==> config.mk <==
export PLATFORM = ihp-sg13g2
export DESIGN_NAME = seq_detector_param
export DESIGN_NICKNAME = d
export VERILOG_FILES = /design/src/rtl/seq_det_pkg.sv /design/src/rtl/seq_detector_param_sat_counter.sv /design/src/rtl/seq_detector_param.sv
export SDC_FILE = /design/constraint.sdc
export NUM_CORES = 1
export LEC_CHECK = 0
export BUFFER_PORTS_ARGS = -buffer_cell sg13g2_buf_2
export CAP_MARGIN = 0
export CELL_PAD_IN_SITES_DETAIL_PLACEMENT = 1
export CELL_PAD_IN_SITES_GLOBAL_PLACEMENT = 2
export CORE_MARGIN = 25
export CORE_UTILIZATION = 40
export DETAILED_ROUTE_END_ITERATION = 16
export GPL_ROUTABILITY_DRIVEN = 1
export GPL_TIMING_DRIVEN = 0
export PLACE_DENSITY = 0.94
export SYNTH_ARGS = -nofsm -noshare
export SYNTH_HDL_FRONTEND = slang
export SYNTH_SLANG_ARGS = --single-unit
==> constraint.sdc <==
create_clock -name clk -period 3.13 [get_ports clk]
set_clock_uncertainty 0.1 [all_clocks]
set_input_delay 0.1565 -clock clk [delete_from_list [all_inputs] [get_ports clk]]
set_output_delay 0.1565 -clock clk [all_outputs]
set_load 0.1 [all_outputs]
==> src/rtl/seq_det_pkg.sv <==
// Shared definitions for the parametrised serial-pattern detector.
package seq_det_pkg;

   // Largest pattern length any detector instance may be built for.
   localparam int SEQ_MAX_W_LIMIT = 16;

   // Overlap mode selected out of reset.
   localparam logic DEF_OVERLAP = 1'b1;

   // Reset pattern length: the full width of the instance.
   function automatic int def_len(input int max_w);
      return max_w;
   endfunction

   // Mask with the low 'len' bits set, i.e. (1 << len) - 1.
   function automatic logic [SEQ_MAX_W_LIMIT-1:0] len_mask(input logic [4:0] len);
      logic [SEQ_MAX_W_LIMIT:0] full;
      full = ({{SEQ_MAX_W_LIMIT{1'b0}}, 1'b1} << len) - {{SEQ_MAX_W_LIMIT{1'b0}}, 1'b1};
      return full[SEQ_MAX_W_LIMIT-1:0];
   endfunction

endpackage

==> src/rtl/seq_detector_param_sat_counter.sv <==
// Saturating up-counter; a clear in the same cycle as an increment wins.
module sat_counter #(
   parameter int CNT_W = 8
) (
   input  logic             clk,
   input  logic             rst,
   input  logic             inc,
   input  logic             clr,
   output logic [CNT_W-1:0] q
);

   localparam logic [CNT_W-1:0] CNT_MAX = {CNT_W{1'b1}};
   localparam logic [CNT_W-1:0] CNT_ONE = {{(CNT_W-1){1'b0}}, 1'b1};

   logic [CNT_W-1:0] cnt_r;

   // Count increments, hold at all-ones, clear has priority.
   always_ff @(posedge clk) begin
      if (rst) begin
         cnt_r <= {CNT_W{1'b0}};
      end else if (clr) begin
         cnt_r <= {CNT_W{1'b0}};
      end else if (inc && (cnt_r != CNT_MAX)) begin
         cnt_r <= cnt_r + CNT_ONE;
      end
   end

   assign q = cnt_r;

endmodule

==> src/rtl/seq_detector_param.sv <==
// Run-time configurable Mealy serial-pattern detector with a saturating
// match counter. Bit 0 of the pattern is the most recently received bit.
module seq_detector_param
   import seq_det_pkg::*;
#(
   parameter int MAX_W = 8,
   parameter int CNT_W = 8
) (
   input  logic                         clk,
   input  logic                         rst,
   input  logic                         cfg_load,
   input  logic [MAX_W-1:0]             cfg_pattern,
   input  logic [$clog2(MAX_W+1)-1:0]   cfg_len,
   input  logic                         cfg_overlap,
   input  logic                         din_valid,
   input  logic                         din,
   input  logic                         cnt_clr,
   output logic                         match,
   output logic [CNT_W-1:0]             match_cnt,
   output logic                         cfg_err
);

   localparam int LEN_W = $clog2(MAX_W+1);
   localparam logic [LEN_W-1:0] DEF_LEN_V = LEN_W'(def_len(MAX_W));
   localparam logic [LEN_W-1:0] MIN_LEN   = LEN_W'(2);
   localparam logic [LEN_W-1:0] FILL_MAX  = LEN_W'(MAX_W-1);
   localparam logic [LEN_W-1:0] LEN_ONE   = LEN_W'(1);

   logic [MAX_W-1:0] pattern_r;
   logic [LEN_W-1:0] len_r;
   logic             overlap_r;
   logic [MAX_W-2:0] window_r;
   logic [LEN_W-1:0] fill_r;
   logic             cfg_err_r;

   logic [MAX_W-1:0] cand_s;
   logic [MAX_W-1:0] mask_s;
   logic             len_ok_s;
   logic             match_s;

   // Candidate word, active-length mask, config legality and the match decision.
   always_comb begin
      cand_s   = {window_r, din};
      mask_s   = MAX_W'(len_mask(5'(len_r)));
      len_ok_s = (cfg_len >= MIN_LEN) && (cfg_len <= DEF_LEN_V);
      if (din_valid && !cfg_load && (fill_r >= (len_r - LEN_ONE)) &&
          ((cand_s & mask_s) == (pattern_r & mask_s))) begin
         match_s = 1'b1;
      end else begin
         match_s = 1'b0;
      end
   end

   // Config capture, history window shift and fill tracking.
   always_ff @(posedge clk) begin
      if (rst) begin
         pattern_r <= {MAX_W{1'b0}};
         len_r     <= DEF_LEN_V;
         overlap_r <= DEF_OVERLAP;
         window_r  <= {(MAX_W-1){1'b0}};
         fill_r    <= {LEN_W{1'b0}};
         cfg_err_r <= 1'b0;
      end else if (cfg_load) begin
         // A load always swallows any bit presented in the same cycle.
         if (len_ok_s) begin
            pattern_r <= cfg_pattern;
            len_r     <= cfg_len;
            overlap_r <= cfg_overlap;
            window_r  <= {(MAX_W-1){1'b0}};
            fill_r    <= {LEN_W{1'b0}};
         end else begin
            cfg_err_r <= 1'b1;
         end
      end else if (din_valid) begin
         window_r <= cand_s[MAX_W-2:0];
         // Non-overlapping mode forgets the matched bits by restarting the fill.
         if (match_s && !overlap_r) begin
            fill_r <= {LEN_W{1'b0}};
         end else if (fill_r < FILL_MAX) begin
            fill_r <= fill_r + LEN_ONE;
         end
      end
   end

   sat_counter #(
      .CNT_W (CNT_W)
   ) u_cnt (
      .clk (clk),
      .rst (rst),
      .inc (match_s),
      .clr (cnt_clr),
      .q   (match_cnt)
   );

   assign match   = match_s;
   assign cfg_err = cfg_err_r;

endmodule

Word level (Yosys, flattened, before mapping)
Cells that the tools add are included.
{"block": "totals", "input_bits": 19, "wordCells": 46, "rom_bits": 0, "register_bits": 33, "latchBits": 0, "memories": 0, "ramBits": 0, "out_inout_bits": 10}
{"block": "classes", "mux": 9, "addsub": 4, "n_mul": 0, "n_reduce_logical": 15, "bitwise_logic": 3, "n_lt_le_gt_ge": 4, "eq_ne": 3, "n_shift": 1, "n_div": 0}
{"cell": "2-to-1 mux 7 bit", "count": 3}
{"cell": "2-to-1 mux 4 bit", "count": 5}
{"cell": "AND 8 bit", "count": 2}
{"cell": "adder 8 x 1 -> 8 bit (second input constant)", "count": 1}
{"cell": "equality test 8 bit", "count": 1}
{"cell": "!= test 8 bit (second input constant)", "count": 1}
{"cell": "<< shifter 1 x 4 -> 8 bit (first input constant)", "count": 1}
{"cell": "subtractor 8 x 1 -> 8 bit (second input constant)", "count": 1}
{"cell": "logical AND 1 bit", "count": 6}
{"cell": "AND reduction 2 bit", "count": 3}
{"cell": "adder 4 x 1 -> 4 bit (second input constant)", "count": 1}
{"cell": ">= comparator 4 x 2 -> 1 bit (second input constant)", "count": 1}
{"cell": ">= comparator 4 bit", "count": 1}
{"cell": "less-or-equal comparator 4 bit (second input constant)", "count": 1}
{"cell": "less-than comparator 4 x 3 -> 1 bit (second input constant)", "count": 1}
{"cell": "subtractor 4 x 1 -> 4 bit (second input constant)", "count": 1}
{"cell": "AND reduction 3 bit", "count": 1}
{"cell": "nonzero test 3 bit", "count": 1}
{"cell": "zero test 1 bit", "count": 2}
{"cell": "!= test 2 x 1 -> 1 bit (second input constant)", "count": 1}
{"cell": "nonzero test 2 bit", "count": 1}
{"cell": "OR reduction 2 bit", "count": 1}
{"cell": "2-to-1 mux 1 bit", "count": 1}
{"cell": "NOT 1 bit", "count": 1}

Longest topological paths before layout
Gate-level depths: netlist (run 1).
{"block": "depth", "ltp_word": 10, "ltp_mapped": 8, "depth_no_buf": 7}

Modules after synthesis
From an unflattened synthesis (run 1), not the netlist that was laid out.
{"block": "unflattened", "cells_unflattened": 211, "area_unflattened_um2": 3341.8}
{"mod": "seq_detector_param", "n_inst": 1, "area_each_um2": 2568.9, "seq_area_each_um2": 1224.7, "cells_each": 165}
{"mod": "sat_counter", "n_inst": 1, "area_each_um2": 772.9, "seq_area_each_um2": 391.9, "cells_each": 46}

Least setup slack after synthesis (run 1)
Ideal clock, no wire load.
{"block": "synth_path", "kind": "flip-flop to flip-flop", "start": "register len_r[0]", "end": "register u_cnt.cnt_r[6] (netlist: u_cnt.q[6])", "slack_ns": 1.505, "t_required_ns": 2.882, "synth_period_minus_slack_ns": 1.625, "n_path_buf": 0, "path_stages_with_launch": 8, "setup_time_ns": 0.148, "arrival_time_ns": 1.377, "cell_sequence": "dfrbpq_1 nor3_2 mux2_1 or4_1 or2_1 nand2_1 inv_1 a221oi_1"}
{"block": "synth_via", "elab_chain_cells": 7, "word_cells_on_any_way": 11, "cone_classes": "add/sub (2); order compare (1); eq/ne (1); shift (1); mux (1); bitwise (2); reduce/logical (3)"}
{"item": "start, declared", "line_no": "seq_detector_param.sv:30", "rtl": "logic [LEN_W-1:0] len_r;"}
{"item": "start signal, assigned", "line_no": "seq_detector_param.sv:67", "rtl": "len_r <= cfg_len;"}
{"item": "<< shifter 1 x 4 -> 8 bit", "line_no": "seq_det_pkg.sv:18", "rtl": "full = ({{SEQ_MAX_W_LIMIT{1'b0}}, 1'b1} << len) - {{SEQ_MAX_W_LIMIT{1'b0}}, 1'b1};"}
{"item": "subtractor 8 x 1 -> 8 bit", "line_no": "seq_det_pkg.sv:18"}
{"item": "AND 8 bit", "line_no": "seq_detector_param.sv:47", "rtl": "((cand_s & mask_s) == (pattern_r & mask_s))) begin"}
{"item": "equality test 8 bit", "line_no": "seq_detector_param.sv:47"}
{"item": "logical AND 1 bit *", "line_no": "seq_detector_param.sv:46", "rtl": "if (din_valid && !cfg_load && (fill_r >= (len_r - LEN_ONE)) &&"}
{"item": "2-to-1 mux 1 bit *", "line_no": "seq_detector_param.sv:46"}
{"item": "via match", "line_no": "seq_detector_param.sv:18", "rtl": "output logic match,"}
{"item": "logical AND 1 bit *", "line_no": "seq_detector_param_sat_counter.sv:23", "rtl": "end else if (inc && (cnt_r != CNT_MAX)) begin"}
{"item": "end signal, assigned", "line_no": "seq_detector_param_sat_counter.sv:20", "rtl": "cnt_r <= {CNT_W{1'b0}};"}
{"item": "end signal, assigned", "line_no": "seq_detector_param_sat_counter.sv:22", "rtl": "cnt_r <= {CNT_W{1'b0}};"}
{"item": "end signal, assigned", "line_no": "seq_detector_param_sat_counter.sv:24", "rtl": "cnt_r <= cnt_r + CNT_ONE;"}
{"item": "end, declared", "line_no": "seq_detector_param_sat_counter.sv:15", "rtl": "logic [CNT_W-1:0] cnt_r;"}
Mark *: on every way through the listed nets, which the timed path passes. The rest lies on a longest branch.
A chain may end at the register's enable or synchronous reset.

Worst setup path in the final report (run 1)
{"block": "layout_path", "start": "register len_r[2]", "end": "output match"}
{"block": "layout_via", "elab_chain_cells": 6, "word_cells_on_any_way": 10, "cone_classes": "add/sub (2); order compare (1); eq/ne (1); shift (1); mux (1); bitwise (2); reduce/logical (2)"}
{"item": "<< shifter 1 x 4 -> 8 bit", "line_no": "seq_det_pkg.sv:18"}
{"item": "subtractor 8 x 1 -> 8 bit", "line_no": "seq_det_pkg.sv:18"}
{"item": "AND 8 bit", "line_no": "seq_detector_param.sv:47"}
{"item": "equality test 8 bit", "line_no": "seq_detector_param.sv:47"}
{"item": "logical AND 1 bit *", "line_no": "seq_detector_param.sv:46"}
{"item": "2-to-1 mux 1 bit *", "line_no": "seq_detector_param.sv:46"}
{"item": "end, declared", "line_no": "seq_detector_param.sv:18"}
Every way passes the cells marked *; elsewhere a longest branch is shown, timed or not.

==> flow_metrics.py, run 1 <==
metrics = {
    "outcome": {
        "outcome": "finished, final reports clean",
    },
    "floorplanning": {
        "nWellTaps": 0,
        "dieArea_mm2": 0.0203,
        "ioPinCount": 29,
        "dieWidth_um": 143,
        "core_mm2": 0.00832,
        "start_util_pct": 41.2,
        "row_count": 24,
        "die_h_um": 143,
    },
    "yosys": {
        "post_synth_num_cell_types": 32,
        "avgSynthCellArea_um2": 15.6,
        "ys_seq_elements": 33,
        "syn_inst": 220,
        "synthesis.area_mm2": 0.00343,
        "yosys_warnings": 1,
        "ys_seq_area_share_pct": 47.1,
    },
    "routing": {
        "wl_um": 7070,
        "vias_per_cell": 5.41,
        "wl_per_cell_um": 22.7,
        "vias": 1689,
        "wl_metal2_um": 4060,
        "route.detailed.drc": 0,
        "first_pass_iters": 4,
        "metal4WireLength_um": 63,
        "metal3_wirelength_um": 2940,
        "ant_nets": 0,
        "first_iter_violations": 99,
    },
    "critical_path": {
        "critPathMaxFanout": 8,
        "cpMaxStageDelayCell": "or4_1",
        "critPathCaptureType": "output port",
        "crit_family": "simple AND/OR/NAND/NOR gates",
        "crit_type": "reg -> out",
        "crit_buf_inv": 4,
        "arrival_ps": 1690,
        "worst_ep_required_time_ps": 2870,
        "startpoint_type": "flop",
        "cp_slowest_stage_delay_ps": 240,
        "path_cells": "buf_8, buf_1, nor3_2, mux2_1, or4_1, or2_1, nand2_1, inv_1, buf_2",
    },
    "pwr": {
        "clockPowerShare_pct": 24.8,
        "internal_power_w": 0.000729,
        "powerDensity_mw_per_mm2": 209,
        "total_leakage_power_nw": 240,
        "comb_power_share_pct": 9.6,
        "p_sw_w": 0.000166,
        "vdd_drop_max_mv": 1.78,
        "power_w": 0.000895,
        "p_seq_share_pct": 65.5,
        "p_sw_share_pct": 18.5,
    },
    "clock_network": {
        "clock-sinks": 33,
        "clockBufferDepth": 2,
        "cts_root_buffer": "buf_4",
        "cts_tree": "done",
        "path_clk_slew_ps": 40,
        "cts_buffers": 9,
        "cts_setup_buffers": 0,
        "clk_latency_ps": 220,
        "htree_levels": 3,
    },
    "run": {
        "maxCapViolations": 0,
    },
    "finish": {
        "area_growth_syn_to_layout_pct": 24.8,
        "fillers": 608,
        "fin_util_pct": 51.4,
        "design_area_mm2": 0.00428,
        "drive_gt1_share_pct": 14.7,
        "antenna_cells": 0,
        "nNetsFinal": 326,
    },
    "timing": {
        "tightest_slew_ps": 307,
        "rsz0062_at_grt": "no",
        "report.final.setup_viol": 0,
        "final_max_slew_viol_count": 0,
        "min_period_over_period_pct": 62.1,
        "relSlewSlack_pct": 87.8,
        "fin_tns_setup_ps": 0,
        "drv_fanout": 0,
        "finalHoldViolations": 0,
        "hold_ws_ps": 8.32,
        "fin_crit_ps": 1940,
        "fmax_mhz": 515,
    },
    "grt": {
        "grt_pass1_wl_um": 11400,
        "grt_pass1_vias": 1809,
        "grt_overflow_total": 0,
        "grt_max_degree": 9,
        "grt_antenna_before_repair": 0,
        "grt_use_total_pct": 5.14,
    },
    "place": {
        "io_buffers": 26,
        "placed_cell_area_mm2": 0.00396,
        "post-dp-hpwl_um": 5580,
        "routabilityCongestion": 0.481,
    },
    "hold_path": {
        "hold_path.class": "in -> reg",
    },
}
-- worst paths after layout --
path | from | endpoint | slack, ps | cells after the start
worst min register to register | cfg_err$_SDFFE_PP0P_ | cfg_err$_SDFFE_PP0P_ | 200 | 2
worst max register to register | len_r[2]$_SDFFE_PP0P_ | u_cnt.q[4]$_SDFFE_PP0P_ | 1360 | 8
worst max-delay path | len_r[2]$_SDFFE_PP0P_ | match | 1190 | 9
worst min-delay path | cfg_len[3] | len_r[3]$_SDFFE_PP1P_ | 8 | 3
-- power groups by stage --
stage                     Clock [W]  Combinational, W  Sequential (W)
after floorplan                   0         0.0000506        0.000595
after CTS                  0.000228         0.0000853        0.000586
after global placement            0         0.0000748        0.000593
after global routing       0.000251         0.0000961        0.000587
final                      0.000222         0.0000863        0.000586
after detailed placement          0         0.0000789        0.000593
-- kinds of logic (layout without fill, tap and decap cells) --
kind of cell,count (synthesis),in the layout,share of synthesized area (%)
xor gates and xnor gates,9,9,3.81
buffers and inverters,24,84,6.40
DFF,33,33,47.1
muxes,7,7,3.70
AOI/OAI and AO/OA,47,47,13.2
and+or+nand+nor,99,99,25.6
other,1,33,0.212
-- registers in the layout, summed over array words and instances, names as in the netlist --
| name | count |
|---|---|
| overlap_r | 1 |
| window_r | 7 |
| cfg_err | 1 |
| fill_r | 4 |
| pattern_r | 8 |
| len_r | 4 |
| u_cnt.q | 8 |
-- metal layers --
metal	part of all wire, %	track usage, %
Metal2	57	13.6
Metal3	42	7.66
Metal4	0.89	0
Metal5	0	0
-- cell type report --
type	count	area, um^2	area share, %
tie	33	240	5.60
buffer	10	142	3.31
clock inverter	7	38.1	0.891
multi-input combinational	162	1590	37.1
timing repair buffer	44	448	10.5
clock buffer	9	131	3.05
sequential	33	1620	37.8
inverter	14	78.0	1.82
-- worst reg2reg max path, stage delays in order (launching register included) --
cell      delay (ps)
dfrbpq_1         180
buf_8             80
buf_1            150
nor3_2           160
mux2_1           200
or4_1            240
o21ai_1          280
nor3_1           110
mux2_1           150
-- what timing repair did --
action	CTS	global route
endpoints found under the hold margin	8	1
resized for setup	0	0
hold buffers	8	1
-- metrics by stage --
| step | std cells | setup slack (ps) |
|---|---|---|
| 2_1_floorplan | 252 | 1500 |
| 3_3_place_gp | 278 | 1530 |
| 3_5_place_dp | 287 | 1360 |
| 4_1_cts | 311 | 1170 |
| 5_1_grt | 312 | 1060 |
| 6_report | 312 | 1190 |
-- synthesized netlist by cell type (all sizes together) --
cell,count,area [um^2]
nor4,4,65.3
or4,1,14.5
buf,10,142
nand2,31,225
nor2b,4,39.9
a221oi,2,29.0
a21oi,23,209
and4,1,16.3
nor3,13,125
and2,7,63.5
or2,4,36.3
a22oi,8,86.8
inv,14,78.0
o21ai,14,127
or3,1,12.7
dfrbpq,33,1620
mux2,7,127
xnor2,9,131
nor2,20,149
nand4,4,43.5
nand2b,5,45.4
tiehi,1,7.26
and3,1,12.7
nand3,3,27.2
-- cell usage in the layout (no fill, tap or decap), types with 2 or more instances in the layout --
master and count:
a22oi_1 8, a221oi_1 2, nand2b_1 5, xnor2_1 9, mux2_1 7, and2_1 7
buf_2 26, o21ai_1 14, buf_4 11, nand2_1 31, inv_1 20, or2_1 4
dlygate4sd3_1 9, nor3_1 12, nor2b_1 3, nand3_1 3, dfrbpq_1 33, nand4_1 4
nor4_2 2, tiehi 33, nor2_1 19, buf_1 15, nor4_1 2, a21oi_1 23
Power figures use the tool's default switching activity.
==> inputs of run 2 (changes only) <==
CORE_UTILIZATION = 37   (was 40)
PLACE_DENSITY = 0.88   (was 0.94)
clock period = 1.8 ns   (was 3.13 ns; I/O delays follow)
==> run 2 against run 1 <==
Against the previous run: count of clock-buffer cells in the layout unchanged; routed wire length up 3.0%; highest routed layer unchanged; worst hold slack better by 9.2 ps.
==> flow_metrics.py, run 2 (synthesized netlist as in run 1, its figures left out) <==
metrics = {
    "clock_network": {
        "path_clk_slew_ps": 40,
        "cts_buffers": 9,
        "cts_root_buffer": "buf_4",
        "cts_tree": "done",
        "clk_latency_ps": 230,
        "htree_levels": 3,
        "clock-sinks": 33,
        "clockBufferDepth": 2,
    },
    "floorplanning": {
        "core_mm2": 0.00903,
        "die_h_um": 146,
        "dieWidth_um": 146,
        "row_count": 25,
        "nWellTaps": 0,
        "start_util_pct": 38.0,
        "dieArea_mm2": 0.0214,
        "ioPinCount": 29,
    },
    "grt": {
        "grt_pass1_wl_um": 11900,
        "top_usage_layer": "Metal2",
        "grt_use_total_pct": 4.94,
        "grt_antenna_before_repair": 0,
        "metal4_usage_pct": 0,
        "grt_pass1_vias": 1865,
        "metal3_usage_pct": 7.42,
        "grt_use_metal2_pct": 13.0,
        "grt_max_degree": 9,
        "grt_overflow_total": 0,
    },
    "place": {
        "post-dp-hpwl_um": 5690,
        "placed_cell_area_mm2": 0.00396,
        "routabilityCongestion": 0.485,
        "place_inst": 287,
        "io_buffers": 26,
    },
    "outcome": {
        "outcome": "finished, final reports clean",
    },
    "critical_path": {
        "critPathCaptureType": "flop",
        "arrival_ps": 1730,
        "startpoint_type": "flop",
        "worst_ep_required_time_ps": 1810,
        "r2r_slack_ps": 80,
        "ff2ff_path_depth": 9,
        "critPathMaxFanout": 8,
        "r2r-start": "len_r[2]$_SDFFE_PP0P_",
        "reg2reg_to": "u_cnt.q[3]$_SDFFE_PP0P_",
        "crit_type": "reg -> reg",
    },
    "finish": {
        "nNetsFinal": 336,
        "mostFrequentLayoutCells": "33 x dfrbpq_1, 33 x tiehi, 31 x nand2_1, 25 x buf_2, 23 x a21oi_1",
        "design_area_mm2": 0.00444,
        "final_cell_count_no_fill": 322,
        "fillers": 642,
        "area_growth_syn_to_layout_pct": 29.4,
        "antenna_cells": 0,
        "drive_gt1_share_pct": 15.2,
    },
    "timing": {
        "relSlewSlack_pct": 88.5,
        "fin_crit_ps": 1720,
        "report.final.setup_viol": 0,
        "rsz0062_at_grt": "no",
        "tightest_slew_ps": 288,
        "finalHoldViolations": 0,
        "final_max_slew_viol_count": 0,
        "fmax_mhz": 582,
        "fin_tns_setup_ps": 0,
        "hold_ws_ps": 17.5,
        "min_period_over_period_pct": 95.5,
        "drv_fanout": 0,
    },
    "routing": {
        "wl_per_cell_um": 22.6,
        "first_iter_violations": 90,
        "first_pass_iters": 4,
        "vias": 1724,
        "wl_um": 7280,
        "vias_per_cell": 5.35,
        "route.detailed.drc": 0,
        "ant_nets": 0,
    },
    "hold_path": {
        "min_to": "fill_r[0]$_SDFFE_PP0P_",
        "hold_path.class": "in -> reg",
        "min_path_cells": 4,
        "hold_start": "cfg_load",
    },
    "pwr": {
        "powerDensity_mw_per_mm2": 354,
        "power_w": 0.00157,
        "total_leakage_power_nw": 279,
        "vdd_drop_max_mv": 3.39,
    },
    "run": {
        "maxCapViolations": 0,
    },
}
==> run 2: changes by cell type in the layout (fill, tap and decap cells not counted) <==
cell	delta
buf_1	+3
buf_2	-1
buf_4	+1
buf_8	+1
dlygate4sd3_1	+6
inv_1	-1
inv_2	+1
nor3_1	-1
nor3_2	+1
==> run 2: timing repair <==
item	CTS	global route
setup endpoints to repair	1	6
pin swaps	1	2
resized for setup	2	4
setup buffers	1	3
hold buffers	15	0
endpoints found under the hold margin	14	0
==> run 2: cell type report <==
| type | count | area, um^2 | share of cell area, % |
|---|---|---|---|
| clock buffers | 9 | 131 | 2.94 |
| inverters | 14 | 79.8 | 1.80 |
| plain buffers | 10 | 142 | 3.19 |
| repair buffers | 54 | 597 | 13.5 |
| flip-flops and latches | 33 | 1620 | 36.4 |
| tie cells | 33 | 240 | 5.40 |
| clock inverters | 7 | 38.1 | 0.859 |
| multi-input cells | 162 | 1590 | 35.9 |
==> run 2: layer usage <==
layer / vias up / wire length (um)
Metal1: 948 / -
Metal2: 770 / 4240
Metal3: 6 / 3030
Metal4: 0 / 23
Metal5: - / 0
==> run 2: where the power goes <==
part           internal (W)  total, W  switching, W
combinational     0.0000741  0.000162     0.0000879
clock              0.000195  0.000390      0.000195
sequential          0.00101   0.00102     0.0000111
total               0.00128   0.00157      0.000294
==> run 2: through the flow <==
step                      setup slack (ps)  utilization, %
final                                 81.3            49.1
after global routing                  6.13            49.1
after CTS                             15.0            48.6
after detailed placement              72.9            43.9
after global placement                 230            43.2
after floorplan                        175               -
==> run 2: worst max-delay path by stage <==
stage	start	cells after the start	slack [ps]	endpoint
2_1_floorplan	len_r[0]$_SDFFE_PP0P_	7	170	u_cnt.q[6]$_SDFFE_PP0P_
3_3_place_gp	len_r[0]$_SDFFE_PP0P_	7	230	u_cnt.q[3]$_SDFFE_PP0P_
3_5_place_dp	cfg_load	10	70	u_cnt.q[3]$_SDFFE_PP0P_
4_1_cts	len_r[2]$_SDFFE_PP0P_	9	20	match
5_1_grt	len_r[2]$_SDFFE_PP0P_	9	6	u_cnt.q[5]$_SDFFE_PP0P_
6_report	len_r[2]$_SDFFE_PP0P_	9	80	u_cnt.q[3]$_SDFFE_PP0P_
==> run 2: worst max-delay path, cell delays in order (launching register included) <==
cell and delay (ps):
dfrbpq_1 190, buf_8 80, buf_4 90, nor3_2 110
mux2_1 190, or4_1 250, buf_1 90, o21ai_1 240
nor4_1 110, mux2_1 150
==> inputs of run 3 (changes only) <==
MAX_ROUTING_LAYER = Metal4   (was not set)
SETUP_SLACK_MARGIN = 0.2   (was not set)
==> run 3 against run 2 <==
Against the previous run: first-iteration DRC count increased by 120%; sequential power about the same; highest routed layer unchanged; largest power group unchanged; worst hold slack improved by 6.0 ps; design area increased by 5.6%; final cell count increased by 3.7%; critical endpoint is now u_cnt.q[1]$_SDFFE_PP0P_.
==> flow_metrics.py, run 3 (synthesized netlist as in run 1, its figures left out) <==
metrics = {
    "clock_network": {
        "clockBufferDepth": 2,
        "clock-sinks": 33,
        "path_clk_slew_ps": 40,
        "cts_tree": "done",
        "cts_buffers": 9,
        "htree_levels": 3,
        "clk_latency_ps": 230,
        "cts_root_buffer": "buf_4",
    },
    "floorplanning": {
        "nWellTaps": 0,
        "die_h_um": 146,
        "row_count": 25,
        "dieWidth_um": 146,
        "ioPinCount": 29,
        "start_util_pct": 38.0,
        "core_mm2": 0.00903,
        "dieArea_mm2": 0.0214,
    },
    "timing": {
        "fin_crit_ps": 1650,
        "final_max_slew_viol_count": 0,
        "fin_tns_setup_ps": 0,
        "rsz0062_at_grt": "yes",
        "min_period_over_period_pct": 91.7,
        "drv_fanout": 0,
        "relSlewSlack_pct": 91.3,
        "tightest_slew_ps": 218,
        "report.final.setup_viol": 0,
        "finalHoldViolations": 0,
        "fmax_mhz": 606,
    },
    "routing": {
        "metal3_wirelength_um": 3010,
        "wl_per_cell_um": 22.3,
        "wl_metal2_um": 4170,
        "wl_um": 7440,
        "first_pass_iters": 4,
        "first_iter_violations": 196,
        "vias_per_cell": 5.31,
        "vias": 1773,
        "route.detailed.drc": 0,
        "ant_nets": 0,
        "metal4WireLength_um": 258,
    },
    "finish": {
        "nNetsFinal": 348,
        "mostFrequentLayoutCells": "33 x tiehi, 32 x dfrbpq_1, 30 x nand2_1, 28 x buf_2, 25 x buf_1",
        "area_growth_syn_to_layout_pct": 36.6,
        "antenna_cells": 0,
        "final_common_cell": "tiehi",
        "drive_gt1_share_pct": 19.5,
    },
    "outcome": {
        "outcome": "finished, final reports clean",
    },
    "critical_path": {
        "startpoint_type": "flop",
        "ff2ff_path_depth": 11,
        "critPathCaptureType": "flop",
        "cpMaxStageDelayCell": "or4_1",
        "arrival_ps": 1660,
        "path_cells": "buf_8, buf_16, nor3_2, mux2_1, or4_1, buf_2, buf_1, o21ai_1, buf_4, nor3_1, mux2_1",
        "cp_common_cell": "mux2_1",
        "crit_type": "reg -> reg",
        "worst_ep_required_time_ps": 1810,
        "cp_slowest_stage_delay_ps": 230,
        "critPathMaxFanout": 6,
    },
    "place": {
        "post-dp-hpwl_um": 5500,
        "io_buffers": 26,
        "routabilityCongestion": 0.597,
    },
    "pwr": {
        "power_w": 0.00159,
        "vdd_drop_max_mv": 2.11,
        "powerDensity_mw_per_mm2": 339,
        "total_leakage_power_nw": 262,
    },
    "hold_path": {
        "min_path_cells": 4,
        "hold_path.class": "in -> reg",
    },
    "grt": {
        "grt_pass1_vias": 1921,
        "grt_max_degree": 9,
        "grt_overflow_total": 0,
        "grt_pass1_wl_um": 12200,
        "grt_use_total_pct": 7.04,
        "grt_antenna_before_repair": 0,
    },
    "run": {
        "maxCapViolations": 0,
    },
}
## run 3: changes by cell type in the layout (fill, tap and decap cells not counted), moves of 2 or more
cell | previous run | this run
buf_1 | 18 | 25
nor3_1 | 11 | 5
nor3_2 | 2 | 8
buf_2 | 25 | 28
buf_16 | 1 | 3
nor4_1 | 2 | 0
nor4_2 | 2 | 4
## run 3: final cells by class
cell class | count | area, um^2
flip-flops and latches | 33 | 1620
tie cells | 33 | 240
multi-input cells | 162 | 1670
plain buffers | 10 | 142
fillers | 649 | 4340
clock inverters | 7 | 38.1
repair buffers | 66 | 766
clock buffers | 9 | 131
inverters | 14 | 83.5
## run 3: where the power goes
part / internal, W / total (W) / switching, W
sequential: 0.00101 / 0.00102 / 0.0000112
combinational: 0.0000853 / 0.000178 / 0.0000931
clock: 0.000195 / 0.000391 / 0.000196
## run 3: worst paths after layout
check	from	endpoint	slack, ps
worst max-delay path	len_r[2]$_SDFFE_PP0P_	u_cnt.q[1]$_SDFFE_PP0P_	150
worst min-delay path	cnt_clr	u_cnt.q[7]$_SDFFE_PP0P_	20
worst max register to register	len_r[2]$_SDFFE_PP0P_	u_cnt.q[1]$_SDFFE_PP0P_	150
worst min register to register	cfg_err$_SDFFE_PP0P_	cfg_err$_SDFFE_PP0P_	210
## run 3: repair_timing
action / in CTS / in global routing
cloned: 0 / 0
pin swaps: 7 / 12
resized for setup: 10 / 13
setup endpoints to repair: 12 / 16
setup buffers: 12 / 4
endpoints found under the hold margin: 14 / 0
hold buffers: 15 / 0
## run 3: layer usage
layer	track usage, %	vias up	share of wire (%)
Metal2	13.7	764	56
Metal4	0	0	3.5
Metal3	7.32	39	40
Metal1	-	970	-
Metal5	-	-	0
## run 3: critical path, delay by kind of cell (launching register included)
| family | cells | cell delay (ps) |
|---|---|---|
| buffers and inverters | 5 | 450 |
| AOI/OAI and AO/OA | 1 | 90 |
| DFF | 1 | 190 |
| and+or+nand+nor | 3 | 380 |
| muxes | 2 | 320 |
## run 3: per-stage QoR
stage | setup WS, ps | util (%) | hold slack (ps) | instance area [um^2] | cells
final | 150 | 51.9 | 23.6 | 4680 | 334
after detailed placement | 75.5 | 43.9 | 153 | 3960 | 287
after global placement | 226 | 43.2 | 160 | 3900 | 278
after global routing | 95.3 | 51.9 | 28.1 | 4680 | 334
after floorplan | 247 | - | 88.9 | 3660 | 252
after CTS | 146 | 50.7 | 15.0 | 4570 | 330
